File: config.mk
export PLATFORM = asap7
export DESIGN_NAME = exe_mt
export DESIGN_NICKNAME = d
export VERILOG_FILES = /design/src/rtl/exe_mt.sv
export SDC_FILE = /design/constraint.sdc
export NUM_CORES = 1
export LEC_CHECK = 0
export BUFFER_PORTS_ARGS = -buffer_cell BUFx2_ASAP7_75t_R
export CAP_MARGIN = 40
export CELL_PAD_IN_SITES_DETAIL_PLACEMENT = 0
export CELL_PAD_IN_SITES_GLOBAL_PLACEMENT = 1
export CORE_UTILIZATION = 50
export CORNER = WC
export DETAILED_ROUTE_END_ITERATION = 8
export HOLD_SLACK_MARGIN = 15.0
export PLACE_DENSITY_LB_ADDON = 0.1
export SYNTH_ARGS = -nofsm -noshare
export SYNTH_HDL_FRONTEND = slang
export SYNTH_SLANG_ARGS = --single-unit
File: constraint.sdc
# times in ps, capacitances in fF
create_clock -name clk -period 2040 [get_ports clk]
set_clock_uncertainty 20 [all_clocks]
set_input_delay 306 -clock clk [delete_from_list [all_inputs] [get_ports clk]]
set_output_delay 306 -clock clk [all_outputs]
set_load 5 [all_outputs]
File: src/rtl/exe_mt.sv
// exe_mt: multithreaded execute stage with per-thread MEM/WB forwarding, load-use stall
// and the EXE/MEM pipeline register. Define EXE_MUL_EN to build the shift-add multiplier.
module exe_mt #(
   parameter int XLEN  = 32,
   parameter int TRD_W = 3,
   parameter int REG_W = 5
) (
   input  logic             clk,
   input  logic             rst_n,
   input  logic             valid_exe,
   input  logic [TRD_W-1:0] trd_exe,
   input  logic [REG_W-1:0] rs_a,
   input  logic [REG_W-1:0] rs_b,
   input  logic [REG_W-1:0] rd,
   input  logic             wr_en_exe,
   input  logic             ld_exe,
   input  logic [XLEN-1:0]  data_a,
   input  logic [XLEN-1:0]  data_b,
   input  logic [15:0]      imm,
   input  logic             i_type,
   input  logic [2:0]       alu_op,
   input  logic [TRD_W-1:0] trd_wb,
   input  logic [REG_W-1:0] rd_wb,
   input  logic             wr_en_wb,
   input  logic [XLEN-1:0]  data_wb,
   input  logic             flush,
   input  logic             stall_in,
   output logic             valid_mem,
   output logic [TRD_W-1:0] trd_mem,
   output logic [REG_W-1:0] rd_mem,
   output logic             wr_en_mem,
   output logic             ld_mem,
   output logic [XLEN-1:0]  res_mem,
   output logic             of_mem,
   output logic             stall_exe,
   output logic             illegal_exe
);

   localparam int SH_W = $clog2(XLEN);

   localparam logic [2:0] OP_ADD = 3'd0;
   localparam logic [2:0] OP_SUB = 3'd1;
   localparam logic [2:0] OP_AND = 3'd2;
   localparam logic [2:0] OP_OR  = 3'd3;
   localparam logic [2:0] OP_XOR = 3'd4;
   localparam logic [2:0] OP_SLT = 3'd5;
   localparam logic [2:0] OP_SLL = 3'd6;
   localparam logic [2:0] OP_MUL = 3'd7;

   logic             valid_mem_q, valid_mem_d;
   logic [TRD_W-1:0] trd_mem_q, trd_mem_d;
   logic [REG_W-1:0] rd_mem_q, rd_mem_d;
   logic             wr_en_mem_q, wr_en_mem_d;
   logic             ld_mem_q, ld_mem_d;
   logic [XLEN-1:0]  res_mem_q, res_mem_d;
   logic             of_mem_q, of_mem_d;
   logic             illegal_q, illegal_d;

   logic             fwd_mem_a_s, fwd_mem_b_s, fwd_wb_a_s, fwd_wb_b_s;
   logic             load_use_s, stall_exe_s, illegal_op_s, mul_done_s;
   logic [XLEN-1:0]  op_a_s, op_b_s, alu_s, mul_res_s;
   logic             of_s;

   // Operand selection: a MEM-stage result beats the WB bypass, which beats the register file
   always_comb begin
      fwd_mem_a_s = valid_mem_q & wr_en_mem_q & (trd_mem_q == trd_exe) & (rd_mem_q == rs_a)
                    & (rs_a != {REG_W{1'b0}});
      fwd_mem_b_s = valid_mem_q & wr_en_mem_q & (trd_mem_q == trd_exe) & (rd_mem_q == rs_b)
                    & (rs_b != {REG_W{1'b0}});
      fwd_wb_a_s  = wr_en_wb & (trd_wb == trd_exe) & (rd_wb == rs_a) & (rs_a != {REG_W{1'b0}});
      fwd_wb_b_s  = wr_en_wb & (trd_wb == trd_exe) & (rd_wb == rs_b) & (rs_b != {REG_W{1'b0}});
      if (fwd_mem_a_s) begin
         op_a_s = res_mem_q;
      end else if (fwd_wb_a_s) begin
         op_a_s = data_wb;
      end else begin
         op_a_s = data_a;
      end
      if (i_type) begin
         op_b_s = XLEN'($signed(imm));
      end else if (fwd_mem_b_s) begin
         op_b_s = res_mem_q;
      end else if (fwd_wb_b_s) begin
         op_b_s = data_wb;
      end else begin
         op_b_s = data_b;
      end
      // a load's MEM result is only an address, so its consumer must wait one cycle
      load_use_s = valid_exe & ld_mem_q & (fwd_mem_a_s | fwd_mem_b_s);
   end

   // Single-cycle ALU; overflow is reported for ADD/SUB only
   always_comb begin
      alu_s = {XLEN{1'b0}};
      of_s  = 1'b0;
      case (alu_op)
         OP_ADD: begin
            alu_s = op_a_s + op_b_s;
            of_s  = (op_a_s[XLEN-1] == op_b_s[XLEN-1]) & (alu_s[XLEN-1] != op_a_s[XLEN-1]);
         end
         OP_SUB: begin
            alu_s = op_a_s - op_b_s;
            of_s  = (op_a_s[XLEN-1] != op_b_s[XLEN-1]) & (alu_s[XLEN-1] != op_a_s[XLEN-1]);
         end
         OP_AND:  alu_s = op_a_s & op_b_s;
         OP_OR:   alu_s = op_a_s | op_b_s;
         OP_XOR:  alu_s = op_a_s ^ op_b_s;
         OP_SLT:  alu_s = {{(XLEN-1){1'b0}}, ($signed(op_a_s) < $signed(op_b_s))};
         OP_SLL:  alu_s = op_a_s << op_b_s[SH_W-1:0];
         default: alu_s = {XLEN{1'b0}};
      endcase
   end

`ifdef EXE_MUL_EN
   typedef enum logic [1:0] {
      IDLE = 2'd0,
      BUSY = 2'd1,
      DONE = 2'd2
   } mul_state_e;

   mul_state_e      state_q, state_d;
   logic [SH_W-1:0] cnt_q, cnt_d;
   logic [XLEN-1:0] mcand_q, mcand_d, mplier_q, mplier_d, acc_q, acc_d;
   logic            start_s;

   // Multiplier state and datapath registers
   always_ff @(posedge clk or negedge rst_n) begin
      if (!rst_n) begin
         state_q  <= IDLE;
         cnt_q    <= {SH_W{1'b0}};
         mcand_q  <= {XLEN{1'b0}};
         mplier_q <= {XLEN{1'b0}};
         acc_q    <= {XLEN{1'b0}};
      end else begin
         state_q  <= state_d;
         cnt_q    <= cnt_d;
         mcand_q  <= mcand_d;
         mplier_q <= mplier_d;
         acc_q    <= acc_d;
      end
   end

   // Shift-add sequencing: one multiplier bit per BUSY cycle, counter runs XLEN-1 down to 0
   always_comb begin
      state_d  = state_q;
      cnt_d    = cnt_q;
      mcand_d  = mcand_q;
      mplier_d = mplier_q;
      acc_d    = acc_q;
      start_s  = 1'b0;
      case (state_q)
         IDLE: begin
            if (valid_exe && (alu_op == OP_MUL) && !load_use_s && !flush && !stall_in) begin
               start_s  = 1'b1;
               state_d  = BUSY;
               cnt_d    = SH_W'(XLEN - 1);
               mcand_d  = op_a_s;
               mplier_d = op_b_s;
               acc_d    = {XLEN{1'b0}};
            end else begin
               state_d  = IDLE;
            end
         end
         BUSY: begin
            if (flush) begin
               state_d = IDLE;
            end else begin
               if (mplier_q[0]) begin
                  acc_d = acc_q + mcand_q;
               end else begin
                  acc_d = acc_q;
               end
               mcand_d  = {mcand_q[XLEN-2:0], 1'b0};
               mplier_d = {1'b0, mplier_q[XLEN-1:1]};
               if (cnt_q == {SH_W{1'b0}}) begin
                  state_d = DONE;
               end else begin
                  cnt_d   = cnt_q - 1'b1;
               end
            end
         end
         DONE: begin
            if (flush || !stall_in) begin
               state_d = IDLE;
            end else begin
               state_d = DONE;
            end
         end
         default: state_d = IDLE;
      endcase
   end

   assign stall_exe_s  = (state_q == BUSY) | ((state_q == IDLE) & (load_use_s | start_s));
   assign mul_done_s   = (state_q == DONE);
   assign mul_res_s    = acc_q;
   assign illegal_op_s = 1'b0;
`else
   assign stall_exe_s  = load_use_s;
   assign mul_done_s   = 1'b0;
   assign mul_res_s    = {XLEN{1'b0}};
   assign illegal_op_s = valid_exe & (alu_op == OP_MUL);
`endif

   // EXE/MEM register next state: flush, then downstream hold, then own stall, then capture
   always_comb begin
      valid_mem_d = valid_mem_q;
      trd_mem_d   = trd_mem_q;
      rd_mem_d    = rd_mem_q;
      wr_en_mem_d = wr_en_mem_q;
      ld_mem_d    = ld_mem_q;
      res_mem_d   = res_mem_q;
      of_mem_d    = of_mem_q;
      illegal_d   = 1'b0;
      if (flush) begin
         valid_mem_d = 1'b0;
         wr_en_mem_d = 1'b0;
         ld_mem_d    = 1'b0;
      end else if (stall_in) begin
         valid_mem_d = valid_mem_q;
      end else if (stall_exe_s) begin
         valid_mem_d = 1'b0;
         wr_en_mem_d = 1'b0;
         ld_mem_d    = 1'b0;
      end else begin
         valid_mem_d = valid_exe;
         trd_mem_d   = trd_exe;
         rd_mem_d    = rd;
         wr_en_mem_d = valid_exe & wr_en_exe & ~illegal_op_s;
         ld_mem_d    = valid_exe & ld_exe;
         of_mem_d    = valid_exe & of_s;
         illegal_d   = illegal_op_s;
         if (illegal_op_s) begin
            res_mem_d = {XLEN{1'b0}};
         end else if (mul_done_s) begin
            res_mem_d = mul_res_s;
         end else begin
            res_mem_d = alu_s;
         end
      end
   end

   // EXE/MEM register and the registered illegal-op pulse
   always_ff @(posedge clk or negedge rst_n) begin
      if (!rst_n) begin
         valid_mem_q <= 1'b0;
         trd_mem_q   <= {TRD_W{1'b0}};
         rd_mem_q    <= {REG_W{1'b0}};
         wr_en_mem_q <= 1'b0;
         ld_mem_q    <= 1'b0;
         res_mem_q   <= {XLEN{1'b0}};
         of_mem_q    <= 1'b0;
         illegal_q   <= 1'b0;
      end else begin
         valid_mem_q <= valid_mem_d;
         trd_mem_q   <= trd_mem_d;
         rd_mem_q    <= rd_mem_d;
         wr_en_mem_q <= wr_en_mem_d;
         ld_mem_q    <= ld_mem_d;
         res_mem_q   <= res_mem_d;
         of_mem_q    <= of_mem_d;
         illegal_q   <= illegal_d;
      end
   end

   assign valid_mem   = valid_mem_q;
   assign trd_mem     = trd_mem_q;
   assign rd_mem      = rd_mem_q;
   assign wr_en_mem   = wr_en_mem_q;
   assign ld_mem      = ld_mem_q;
   assign res_mem     = res_mem_q;
   assign of_mem      = of_mem_q;
   assign stall_exe   = stall_exe_s;
   assign illegal_exe = illegal_q;

endmodule

==> results.md, run 1 <==
Drt:
- The number of design-rule violations left by the first detailed-router iteration is 571.
- In the routed design, unresolved DRC markers number 0.
- The total wire length is 6990 µm.
- The per-cell via count in the routed design is 9.57.
- After detailed routing, the wire length on M2 is 2470 µm.
- The via count is 19211.
- The number of iterations in the first detailed-routing pass is 4.
- The M4 wire length is 1180 µm.
- The detail-routed net length per standard cell is 3.48 µm.
- The routed design uses 3150 µm of M3 wire.
- The antenna violation net count after detailed routing is 0.
- The highest signal layer in the routed design is M7.

Power:
- Of the total power, the clock network draws 10.3%.
- The combinational fraction of design power is 73.8%.
- The sequential group share of total power is 15.9%.
- The internal power of the cells is 0.0808 mW.
- Summed over all cells, the static leakage comes to 2120 nW.
- Of the total power, the share spent switching nets is 47.2%.
- The worst ir drop on vdd is 0.368 mV.
- Dividing total power by cell area gives a power density of 772 nW/µm².
- Summed over all nets, the switching power comes to 0.0743 mW.

Min path:
- The startpoint identified for the worst hold timing path is res_mem[15].
- Along the worst hold path, the cell count comes to 1.
- The kind of path behind the tightest hold check is flop to flop.

Logic synthesis:
- The sequential area share after synthesis is 8.97%.
- The mean area per synthesized cell is 0.111 µm².
- Counting flops with an async set or reset pin after synthesis yields a share of 100%.
- Sorting the synthesized cells by how often they occur yields AO21x1_ASAP7_75t_R (183), OA21x2_ASAP7_75t_R (157), AND2x2_ASAP7_75t_R (140), AND3x1_ASAP7_75t_R (127), BUFx2_ASAP7_75t_R (111).
- The most common cell in the synthesized netlist is AO21x1_ASAP7_75t_R.
- Summing every instance area after synthesis gives 190 µm².
- Summed over all instances, the cell type with the most area after synthesis is DFFASRHQNx1_ASAP7_75t_R.
- The netlist uses 48 different library cells.
- The synthesized design devotes to its leading area cell type 8.97% of total area.
- The synthesized design contains 45 register bits.
- By area the synthesized netlist is led by DFFASRHQNx1_ASAP7_75t_R (9.0%), OA21x2_ASAP7_75t_R (8.4%), AO21x1_ASAP7_75t_R (8.4%).
- The flip-flop cell with the highest count after synthesis is DFFASRHQNx1_ASAP7_75t_R.
- The total number of yosys warnings is 1.
- The cell count after synthesis is 1716.

Place:
- The count of buffers from port buffering is 195.
- Before CTS, the worst setup slack after placement is 573 ps.
- At the end of routability-driven placement, the weighted congestion stood at 0.686.
- The wire-length estimate of the detail-placed layout is 5530 µm.

STA:
- The worst pin sits at a relative slew slack of 20.6%.
- The share of the clock period used by the worst path is 68.0%.
- Setup repair after global routing left no endpoint under its margin.
- Adding up every negative setup slack in the final design gives 0 ps.
- Timing would allow up to 721 MHz.
- For the finished layout, the period the worst path requires is 1387 ps.
- The number of hold violations in the final report is 0.
- The actual slew at the worst max-slew pin is 254 ps.
- The max-slew violation count is 0.
- The worst-case setup margin in the final layout is 653 ps.
- Setup violations remaining at the end of the flow were counted as 0.

Die:
- In this run the horizontal extent of the chip is 21.5 µm.
- The die covers 463 µm².
- The total core area is 373 µm².
- The die is 21.5 µm tall.
- For this design the top-level I/O count stands at 196.
- The floorplan has 71 rows.
- For this configuration, the core starts out at a cell density of 51.1%.

CTS:
- The CTS root buffer is BUFx4_ASAP7_75t_R.
- The H-tree was split into 2 levels.
- The buffers inserted during post-CTS setup optimization is 0.
- In this run, post-CTS repair resized a total of 0 instances.
- The clock latency of the later-clocked register in the worst-skew pair is 99 ps.
- The number of clock sinks is 45.
- The number of hold buffers added after cts is 0.
- The clock tree buffer depth is 2.
- The clock-pin slew on the worst setup and hold paths is 42 ps.
- The CTS tree is done.
- Buffers inserted during clock tree synthesis total 5.

GRT:
- For this run, the total global-route usage over all layers was measured as 17.7%.
- The via count of the first global-routing pass is 16207.
- The largest net degree at the start of global routing is 47.
- The global-route wire length before repair is 9920 µm.
- The overall overflow remaining after global route is 0.

Setup path:
- Of all nets on the critical path, the largest fanout is 20.
- STA puts the critical path data arrival time at 1433 ps.
- STA classifies the critical path startpoint as an input pin.
- The critical path class is input pin to flop.
- The worst register-to-register path has a depth of 17.
- The startpoint of the most critical register-to-register path is trd_mem[0].
- The endpoint kind of the worst setup timing path is a flop.
- The worst endpoint required time is 2086 ps.
- The worst setup path startpoint is rs_a[4].

Cells and area:
- The final-stage net count is 2017.
- The fraction of final layout cells sized beyond drive strength 1 is 44.8%.
- The number of antenna repair diodes is 0.
- The fill cell instance count of the final layout is 2286.
- The area of the multi-input gates is 159 µm².
- The relative area change from synthesis to final layout is 7.07%.
- The sequential cells in the finished layout cover a total of 17.1 µm².

Status:
- The run finished with clean final reports.

Job:
- Across the run, the number of max-cap violations was 0.
-- power by group through the flow --
| stage | clock network, mW | logic, mW | registers [mW] |
|---|---|---|---|
| 6_report | 0.0161 | 0.116 | 0.0251 |
| 2_1_floorplan | 0 | 0.0941 | 0.0247 |
| 3_5_place_dp | 0 | 0.114 | 0.0255 |
| 4_1_cts | 0.0160 | 0.114 | 0.0250 |
| 5_1_grt | 0.0167 | 0.119 | 0.0253 |
| 3_3_place_gp | 0 | 0.114 | 0.0256 |
-- worst max-delay path: stages --
cell	delay, ps
BUFx2_ASAP7_75t_R	30
OR5x1_ASAP7_75t_R	85
AND3x1_ASAP7_75t_R	31
BUFx2_ASAP7_75t_R	55
NAND3x1_ASAP7_75t_R	104
BUFx2_ASAP7_75t_R	109
AOI221x1_ASAP7_75t_R	62
AOI21x1_ASAP7_75t_R	66
OAI21x1_ASAP7_75t_R	51
AND2x2_ASAP7_75t_R	56
OR4x1_ASAP7_75t_R	71
OR4x1_ASAP7_75t_R	66
OAI21x1_ASAP7_75t_R	27
AO211x2_ASAP7_75t_R	60
FAx1_ASAP7_75t_R	61
OA21x2_ASAP7_75t_R	41
OA211x2_ASAP7_75t_R	53
OA211x2_ASAP7_75t_R	59
AOI21x1_ASAP7_75t_R	19
-- through the flow --
stage	cells	total power [mW]	area [µm²]	util (%)	hold slack, ps
finish	2007	0.157	204	54.7	71.4
floorplan	1760	0.119	192	-	65.5
detailed placement	1999	0.139	203	54.4	70.2
global route	2007	0.161	204	54.7	74.1
CTS	2007	0.155	204	54.7	70.5
global placement	1999	0.139	203	54.4	70.2
-- final timing paths --
kind | endpoint | slack, ps
hold reg to reg | res_mem[15] | 71
hold / removal | res_mem[15] | 71
min in group asynchronous | res_mem[10] | 219
max in group asynchronous | valid_mem | 1598
setup / recovery | res_mem[31] | 653
setup reg to reg | res_mem[31] | 834
-- routing by layer --
| layer | vias to the layer above | GRT usage (%) |
|---|---|---|
| M1 | 6643 | - |
| M2 | 10451 | 41.7 |
| M3 | 1911 | 33.7 |
| M4 | 198 | 7.56 |
| M5 | 6 | 3.53 |
| M6 | 2 | 0 |
| M7 | - | 0 |
-- kinds of logic (layout without fill, tap and decap cells) --
family | Yosys count | after routing | synth area share, %
other | 1 | 45 | 0.0230
xor gates and xnor gates | 79 | 79 | 6.66
buffers and inverters | 215 | 320 | 7.36
AOI/OAI and AO/OA | 668 | 668 | 40.9
adders and majority gates | 71 | 71 | 5.01
DFF | 45 | 45 | 8.97
and+or+nand+nor | 637 | 637 | 31.1
-- layout make-up --
cell class	instances	share of cell area [%]
multi-input combinational	1455	78.1
sequential	45	8.37
timing repair buffer	226	8.12
tap	142	2.03
inverter	86	1.85
tie	45	0.966
clock buffer	8	0.522
-- placed cells by master (no fill, tap or decap), types with 16 or more instances in the layout --
master	count
MAJx2_ASAP7_75t_R	68
OR3x1_ASAP7_75t_R	107
AND3x1_ASAP7_75t_R	127
AO221x1_ASAP7_75t_R	48
XOR2x2_ASAP7_75t_R	26
AO21x1_ASAP7_75t_R	183
OR4x1_ASAP7_75t_R	27
AOI21x1_ASAP7_75t_R	45
OR2x2_ASAP7_75t_R	32
NOR2x1_ASAP7_75t_R	31
AND4x1_ASAP7_75t_R	42
TIEHIx1_ASAP7_75t_R	45
OA21x2_ASAP7_75t_R	157
BUFx2_ASAP7_75t_R	223
AOI211x1_ASAP7_75t_R	16
AND2x2_ASAP7_75t_R	140
OA211x2_ASAP7_75t_R	69
XNOR2x2_ASAP7_75t_R	53
OAI21x1_ASAP7_75t_R	60
DFFASRHQNx1_ASAP7_75t_R	45
INVx1_ASAP7_75t_R	85
NAND2x1_ASAP7_75t_R	88
-- flip-flops by register name, indices dropped and copies added, names as in the netlist --
name and flops:
trd_mem 3, rd_mem 5, wr_en_mem 1, of_mem 1, ld_mem 1, valid_mem 1
illegal_exe 1, res_mem 32
Note: power is estimated with default switching activity, not from simulation.
==> run 2, diff against run 1 <==
--- a/config.mk
+++ b/config.mk
@@ -9,7 +9,7 @@
 export CAP_MARGIN = 40
 export CELL_PAD_IN_SITES_DETAIL_PLACEMENT = 0
 export CELL_PAD_IN_SITES_GLOBAL_PLACEMENT = 1
-export CORE_UTILIZATION = 50
+export CORE_UTILIZATION = 42
 export CORNER = WC
 export DETAILED_ROUTE_END_ITERATION = 8
 export HOLD_SLACK_MARGIN = 15.0
==> constraint.sdc (replaced) <==
# times in ps, capacitances in fF
create_clock -name clk -period 1270 [get_ports clk]
set_clock_uncertainty 20 [all_clocks]
set_input_delay 190.5 -clock clk [delete_from_list [all_inputs] [get_ports clk]]
set_output_delay 190.5 -clock clk [all_outputs]
set_load 5 [all_outputs]
==> run 2 against run 1 <==
  * Non-clock buffer count grew 30
  * Sequential power grew 61%
  * Power grew 59%
  * Largest power group unchanged
  * Final cell count grew 2.2%
  * First-iteration DRC count shrank 6.5%
==> results.md, run 2 (synthesis results as in run 1) <==
Cells and area:
- The count of cells in the finished layout, fillers not included, comes to 2051.
- The final cell utilization of the core is 46.2%.
- The top cell types in the final layout, fill and taps aside, are BUFx2_ASAP7_75t_R (240), AO21x1_ASAP7_75t_R (183), OA21x2_ASAP7_75t_R (157), AND2x2_ASAP7_75t_R (140), AND3x1_ASAP7_75t_R (127).
- The number of antenna repair diodes is 0.
- The final-stage net count is 2047.
- Compared with the post-synthesis result, the final layout area differs by 8.57%.
- The fraction of final layout cells sized beyond drive strength 1 is 45.6%.
- The register with the most flip-flops in the layout has 32 of them.
- The most common cell after layout, fill and taps aside is BUFx2_ASAP7_75t_R.

STA:
- Setup violations remaining at the end of the flow were counted as 0.
- For this run, the top clock speed supported by timing is 884 MHz.
- Summed over all failing endpoints, the final setup total negative slack is 0 ps.
- Measured against its own limit, the worst slew margin works out to 24.0%.
- In the post-route analysis, the smallest setup slack over all paths is 138 ps.
- The shortest period the worst path allows is 1132 ps.
- The number of hold violations in the final report came to 0.
- The actual slew at the worst max-slew pin is 243 ps.
- Hold is met by 71.9 ps.
- In the finished design, the share of the clock period the worst path needs comes to 89.1%.
- The max-slew violation count was 0.
- Setup repair after global routing left no endpoint under its margin.

Setup path:
- Counting cells, the worst reg-to-reg path comes to 15.
- Data on the critical path is required at its endpoint by 1317 ps.
- The critical path goes through BUFx2 -> OR5x1 -> AND3x1 -> NAND3x1 -> BUFx3 -> NAND2x1 -> OA211x2 -> AO21x1 -> XOR2x2 -> OR4x1 -> NOR2x1 -> AND3x1 -> AO211x2 -> FAx1 -> OA21x2 -> OA211x2 -> OA211x2 -> AOI21x1.
- The critical path depth in cells is 18.
- In this design, the largest share of critical-path delay is due to simple AND/OR/NAND/NOR gates.
- The longest individual stage delay on the worst path is 109 ps.
- The endpoint kind of the worst setup timing path is a flop.
- The cell with the biggest individual delay on the critical path is NAND3x1_ASAP7_75t_R.
- In this run the worst path has a maximum fanout of 17.
- Data arrives at the worst endpoint at 1178 ps.
- The cell repeated most along the worst path is OA211x2_ASAP7_75t_R.
- The critical path is of the input pin to flop type.
- The number of buffers and inverters on the critical path is 2.
- The startpoint class of the critical path is an input pin.

Die:
- Once the floorplan was initialized, standard cells occupied 42.6% of the core.
- The floorplan step defined a die boundary enclosing 542 µm².
- The horizontal die dimension is 23.3 µm.
- The placement row count is 78.
- The region available for standard cell placement spans 447 µm².
- Measured along the y axis, the die boundary spans 23.3 µm.
- For this design the top-level I/O count stands at 196.

Place:
- Counting tap cells, the placed design contains a total of 2043 instances.
- The total half-perimeter wirelength after legalization and detailed placement is 6000 µm.
- The last weighted congestion value of the routability-driven placer is 0.678.
- The count of buffers from port buffering is 195.
- At the placement stage, the worst setup path has a slack of 48.3 ps.

GRT:
- The via count of the first global-routing pass is 16458.
- The first global-routing pass estimated 10400 µm of wire.
- The aggregate global-route resource usage is 16.1%.
- Entering global routing, the biggest net connects 47 pins.
- The overall overflow remaining after global route is 0.

CTS:
- The clock passes through at most 2 buffers.
- Post-CTS timing repair inserted 0 buffers for setup.
- The CTS tree is done.
- Clock-pin slew was measured on the worst setup and hold paths at 52 ps.
- At the later pin of the worst-skew pair, clock insertion delay measures 101 ps.
- Counting every sink on the clock net gives 45.
- In this run the clock root is driven by a BUFx4_ASAP7_75t_R.
- After clock tree synthesis, the repair step resized 0 gates.
- The H-tree depth is 2.
- In this run, post-CTS hold repair placed 0 buffers.
- TritonCTS created 5 clock buffers.

Drt:
- Dividing the detail-routed wire length by the instance count gives 3.64 µm.
- The number of design-rule violations left by the first detailed-router iteration is 534.
- After detailed routing, the number of remaining DRC violations is 0.
- Across all layers, the routed design uses 19223 vias.
- The first detailed-routing pass ran for 4 iterations.
- The per-cell via count in the routed design is 9.37.
- The total wire length is 7470 µm.
- The antenna violation net count after detailed routing is 0.

Power:
- The analysis attributes to cell leakage a power of 2180 nW.
- The power density over the cells is 1210 nW/µm².
- The worst ir drop on vdd is 0.437 mV.

Min path:
- Along the worst hold path, the cell count comes to 1.
- The kind of path behind the tightest hold check is flop to flop.

Status:
- The run finished with clean final reports.

Job:
- The number of violations of the max-capacitance limit is 0.
## run 2: area by class of cell
cell class,instances,area (µm²)
Sequential cell,45,17.1
Inverter,86,3.78
Fill cell,2532,240
Tie cell,45,1.97
Clock inverter,3,0.262
Tap cell,156,4.55
Clock buffer,5,0.510
Timing Repair Buffer,256,19.3
Multi-Input combinational cell,1455,159
## run 2: worst reg2reg max path, stage by stage, from the launching register on
cell	delay, ps
DFFASRHQNx1_ASAP7_75t_R	109
XOR2x2_ASAP7_75t_R	60
AND5x2_ASAP7_75t_R	79
AND3x2_ASAP7_75t_R	105
BUFx5_ASAP7_75t_R	85
AOI221x1_ASAP7_75t_R	48
AOI21x1_ASAP7_75t_R	58
OAI21x1_ASAP7_75t_R	40
AND2x2_ASAP7_75t_R	70
OR4x1_ASAP7_75t_R	69
OR5x1_ASAP7_75t_R	73
OA211x2_ASAP7_75t_R	59
OA21x2_ASAP7_75t_R	49
OA211x2_ASAP7_75t_R	52
OR5x1_ASAP7_75t_R	72
OA211x2_ASAP7_75t_R	57
## run 2: final timing paths
check,slack [ps],startpoint,endpoint
worst max-delay path,138,rs_a[4],res_mem[31]
worst min-delay path,72,res_mem[5],res_mem[5]
worst max register to register,166,trd_mem[2],res_mem[27]
worst min register to register,72,res_mem[5],res_mem[5]
max in group asynchronous,920,rst_n,res_mem[11]
min in group asynchronous,101,rst_n,res_mem[14]
## run 2: power breakdown
group / internal (mW) / leakage (nW) / switching [mW]
Clock: 0.00668 / 12.5 / 0.0152
Sequential: 0.0346 / 111 / 0.00572
Combinational: 0.0842 / 2060 / 0.102
## run 2: per-layer routing
metal  routed length (µm)  track usage, %
M3                   3640            33.2
M5                    347            4.90
M4                    764            3.64
M7                      0               0
M2                   2710            36.3
M6                      0               0
## run 2: metrics by stage
stage               power (mW)  area (µm²)
finish                   0.251         207
global route             0.258         207
CTS                      0.249         207
detailed placement       0.227         206
global placement         0.226         206
floorplan                0.190         192
==> run 3, diff against run 2 <==
==> constraint.sdc (replaced) <==
# times in ps, capacitances in fF
create_clock -name clk -period 1005 [get_ports clk]
set_clock_uncertainty 20 [all_clocks]
set_input_delay 150.75 -clock clk [delete_from_list [all_inputs] [get_ports clk]]
set_output_delay 150.75 -clock clk [all_outputs]
set_load 5 [all_outputs]
==> run 3 against run 2 <==
  * Flip-flop and latch count is the same
  * Global-route usage up 0.48 points
  * Critical path depth is 2 higher
  * Sequential share of layout area is 1.2 points lower
  * Final area rose by 17%
  * Worst setup slack worse by 130 ps
  * Power up 41%
  * Hold slack got worse by 22 ps
  * Utilization rose by 8.0 points
  * Clock power is 32% higher
  * Critical path type unchanged
==> results.md, run 3 (synthesis results as in run 1) <==
Status:
- The flow ran to the end, and the final reports show no timing, DRC or antenna violations.

STA:
- Static timing analysis puts the maximum clock frequency at 1000 MHz.
- The relative slew slack is 25.9%.
- In the final timing run, aggregate negative setup slack is 0 ps.
- The number of hold violations in the final report is 0.
- The final setup violation count is 0.
- Setup repair after global routing could not meet its margin everywhere.
- The share of the clock period used by the worst path is 99.4%.
- The actual slew at the worst max-slew pin is 237 ps.
- The worst path needs 999 ps of the cycle, external delays included.
- The max-slew violation count was 0.

Die:
- The horizontal die dimension is 23.3 µm.
- The region available for standard cell placement spans 447 µm².
- The number of primary I/O pins is 196.
- The initial utilization of the core area, before any placement, comes to 42.6%.
- Row generation in the floorplan step produced 78 rows.
- The die is 23.3 µm tall.
- The total die area is 542 µm².

Drt:
- The number of iterations in the first detailed-routing pass is 4.
- Summing over every cut layer, the via total after detailed routing is 20884.
- The number of design-rule violations left by the first detailed-router iteration is 455.
- The per-cell via count in the routed design is 8.38.
- For this run, design rule violations remaining after detail routing come to 0.
- After detailed routing, the average wire length per cell comes to 3.06 µm.
- The detailed router used layers up to and including M5.
- The amount of wire on M3 after detailed routing is 3780 µm.
- The M2 wire length is 2670 µm.
- The M4 wire length is 879 µm.
- The total wire length is 7620 µm.
- The antenna violation net count after detailed routing is 0.

Job:
- The number of violations of the max-capacitance limit is 0.

Place:
- The total half-perimeter wirelength after legalization and detailed placement is 6460 µm.
- During placement, the flow inserted port buffers numbering 195.
- The congestion estimate from routability-driven global placement came to 0.676.

CTS:
- The clock tree buffer depth is 2.
- The CTS tree is done.
- The clock tree synthesis step divided the H-tree into 2 levels.
- Clock latency on the worst-skew pair, taken at its later pin, is 99 ps.
- The tree built by TritonCTS fans out to 45 sinks.
- The clock-pin slew on the worst setup and hold paths is 53 ps.
- The number of clock buffers added by TritonCTS is 5.
- The CTS root buffer is BUFx4_ASAP7_75t_R.
- Hold repair after CTS inserted 0 buffers.

Setup path:
- The worst endpoint required time is 1055 ps.
- Along the worst path, the maximum fanout reaches 13.
- Data on the critical path arrives at its endpoint at 1050 ps.
- The startpoint of the most critical register-to-register path is trd_mem[2].
- The startpoint class of the critical path is an input pin.
- The worst setup path is captured at a flop.
- The worst setup path is of the input pin to flop kind.
- The worst setup path startpoint is rs_a[1].

Power:
- The worst ir drop on vdd is 0.771 mV.
- For this design the static power due to leakage is 2850 nW.
- For this design the ratio of total power to cell area is 1450 nW/µm².

GRT:
- Entering global routing, the biggest net connects 38 pins.
- The overall overflow remaining after global route is 0.
- The first global-routing pass estimated 10900 µm of wire.
- The via count of the first global-routing pass is 18135.
- Global routing consumed, over all layers together, 16.5% of the routing resources.

Cells and area:
- The final layout contains 2487 nets.
- Measured on the finished design, the core utilization comes to 54.2%.
- The library cell used most frequently in the layout, excluding fill and tap cells, is BUFx2_ASAP7_75t_R.
- In the layout the commonest cells are BUFx2_ASAP7_75t_R (619), AO21x1_ASAP7_75t_R (180), OA21x2_ASAP7_75t_R (157), AND2x2_ASAP7_75t_R (136), AND3x1_ASAP7_75t_R (123).
- In the final layout, the share of cells above drive strength 1 is 56.3%.
- The number of antenna repair diodes is 0.
- The number of flip-flops under the largest register name is 32.
- Fill cells in the final layout number 2709.
- The relative area change from synthesis to final layout is 27.3%.

Min path:
- The tightest min-delay check is of the input pin to flop type.
- The worst hold path begins at valid_exe.
==> run 3: changes by cell type in the layout (fill, tap and decap cells not counted), moves of 5 or more <==
cell                 previous run  this run
BUFx12f_ASAP7_75t_R             0         5
BUFx2_ASAP7_75t_R             240       619
BUFx6f_ASAP7_75t_R              6        20
BUFx3_ASAP7_75t_R               8        48
==> run 3: repair_timing <==
action,CTS,global route
endpoints found under the setup margin,0,6
setup buffers,0,13
gates resized for setup,0,20
==> run 3: routing by layer <==
layer  vias up  GRT usage [%]
M7           -              0
M1        7582              -
M2       11463           36.7
M4         227           4.51
M6           0              0
M5           0           4.11
M3        1612           34.8
==> run 3: per-stage QoR <==
stage / hold slack (ps) / cell area [µm²] / worst slack, ps / std cells / power (mW)
floorplan: 65.5 / 194 / -65.8 / 1760 / 0.241
global placement: 75.2 / 239 / -91.4 / 2469 / 0.319
detailed placement: 75.3 / 239 / -97.4 / 2469 / 0.320
CTS: 46.3 / 240 / 1.02 / 2477 / 0.349
global route: 43.9 / 242 / -13.9 / 2491 / 0.363
finish: 50.1 / 242 / 5.59 / 2491 / 0.352
==> run 3: layout make-up <==
class	count	area (µm²)	area share [%]
tap	156	4.55	1.88
sequential	45	17.1	7.04
inverter	86	3.78	1.56
clock inverter	3	0.510	0.211
tie	45	1.97	0.812
clock buffer	5	0.510	0.211
timing repair buffer	696	54.0	22.3
multi-input combinational	1455	160	66.0
==> run 3: worst max-delay path, stage by stage <==
cell                 delay, ps
BUFx2_ASAP7_75t_R           23
BUFx3_ASAP7_75t_R           27
XNOR2x2_ASAP7_75t_R         51
AND3x1_ASAP7_75t_R          43
BUFx6f_ASAP7_75t_R          44
BUFx3_ASAP7_75t_R           44
AND2x2_ASAP7_75t_R          34
AO221x1_ASAP7_75t_R         47
OA21x2_ASAP7_75t_R          38
OR3x1_ASAP7_75t_R           55
AND2x4_ASAP7_75t_R          33
OR4x1_ASAP7_75t_R           60
OR4x1_ASAP7_75t_R           67
OAI21x1_ASAP7_75t_R         34
AO211x2_ASAP7_75t_R         58
FAx1_ASAP7_75t_R            61
OA21x2_ASAP7_75t_R          42
OA211x2_ASAP7_75t_R         52
OA211x2_ASAP7_75t_R         56
AOI21x1_ASAP7_75t_R         19
==> run 3: report_power, final <==
group | internal [mW] | total [mW] | leakage (nW) | switching, mW
logic | 0.132 | 0.272 | 2720 | 0.137
registers | 0.0437 | 0.0510 | 111 | 0.00722
clock network | 0.00876 | 0.0290 | 13.3 | 0.0202
total | 0.185 | 0.352 | 2850 | 0.165
==> run 3: final timing paths <==
kind | cells past startpoint | endpoint | slack (ps)
min reg2reg | 1 | res_mem[5] | 77
max in group asynchronous | 2 | ld_mem | 723
max reg2reg | 18 | res_mem[31] | 12
min in group asynchronous | 1 | res_mem[16] | 62
max | 20 | res_mem[31] | 6
min | 2 | illegal_exe | 50
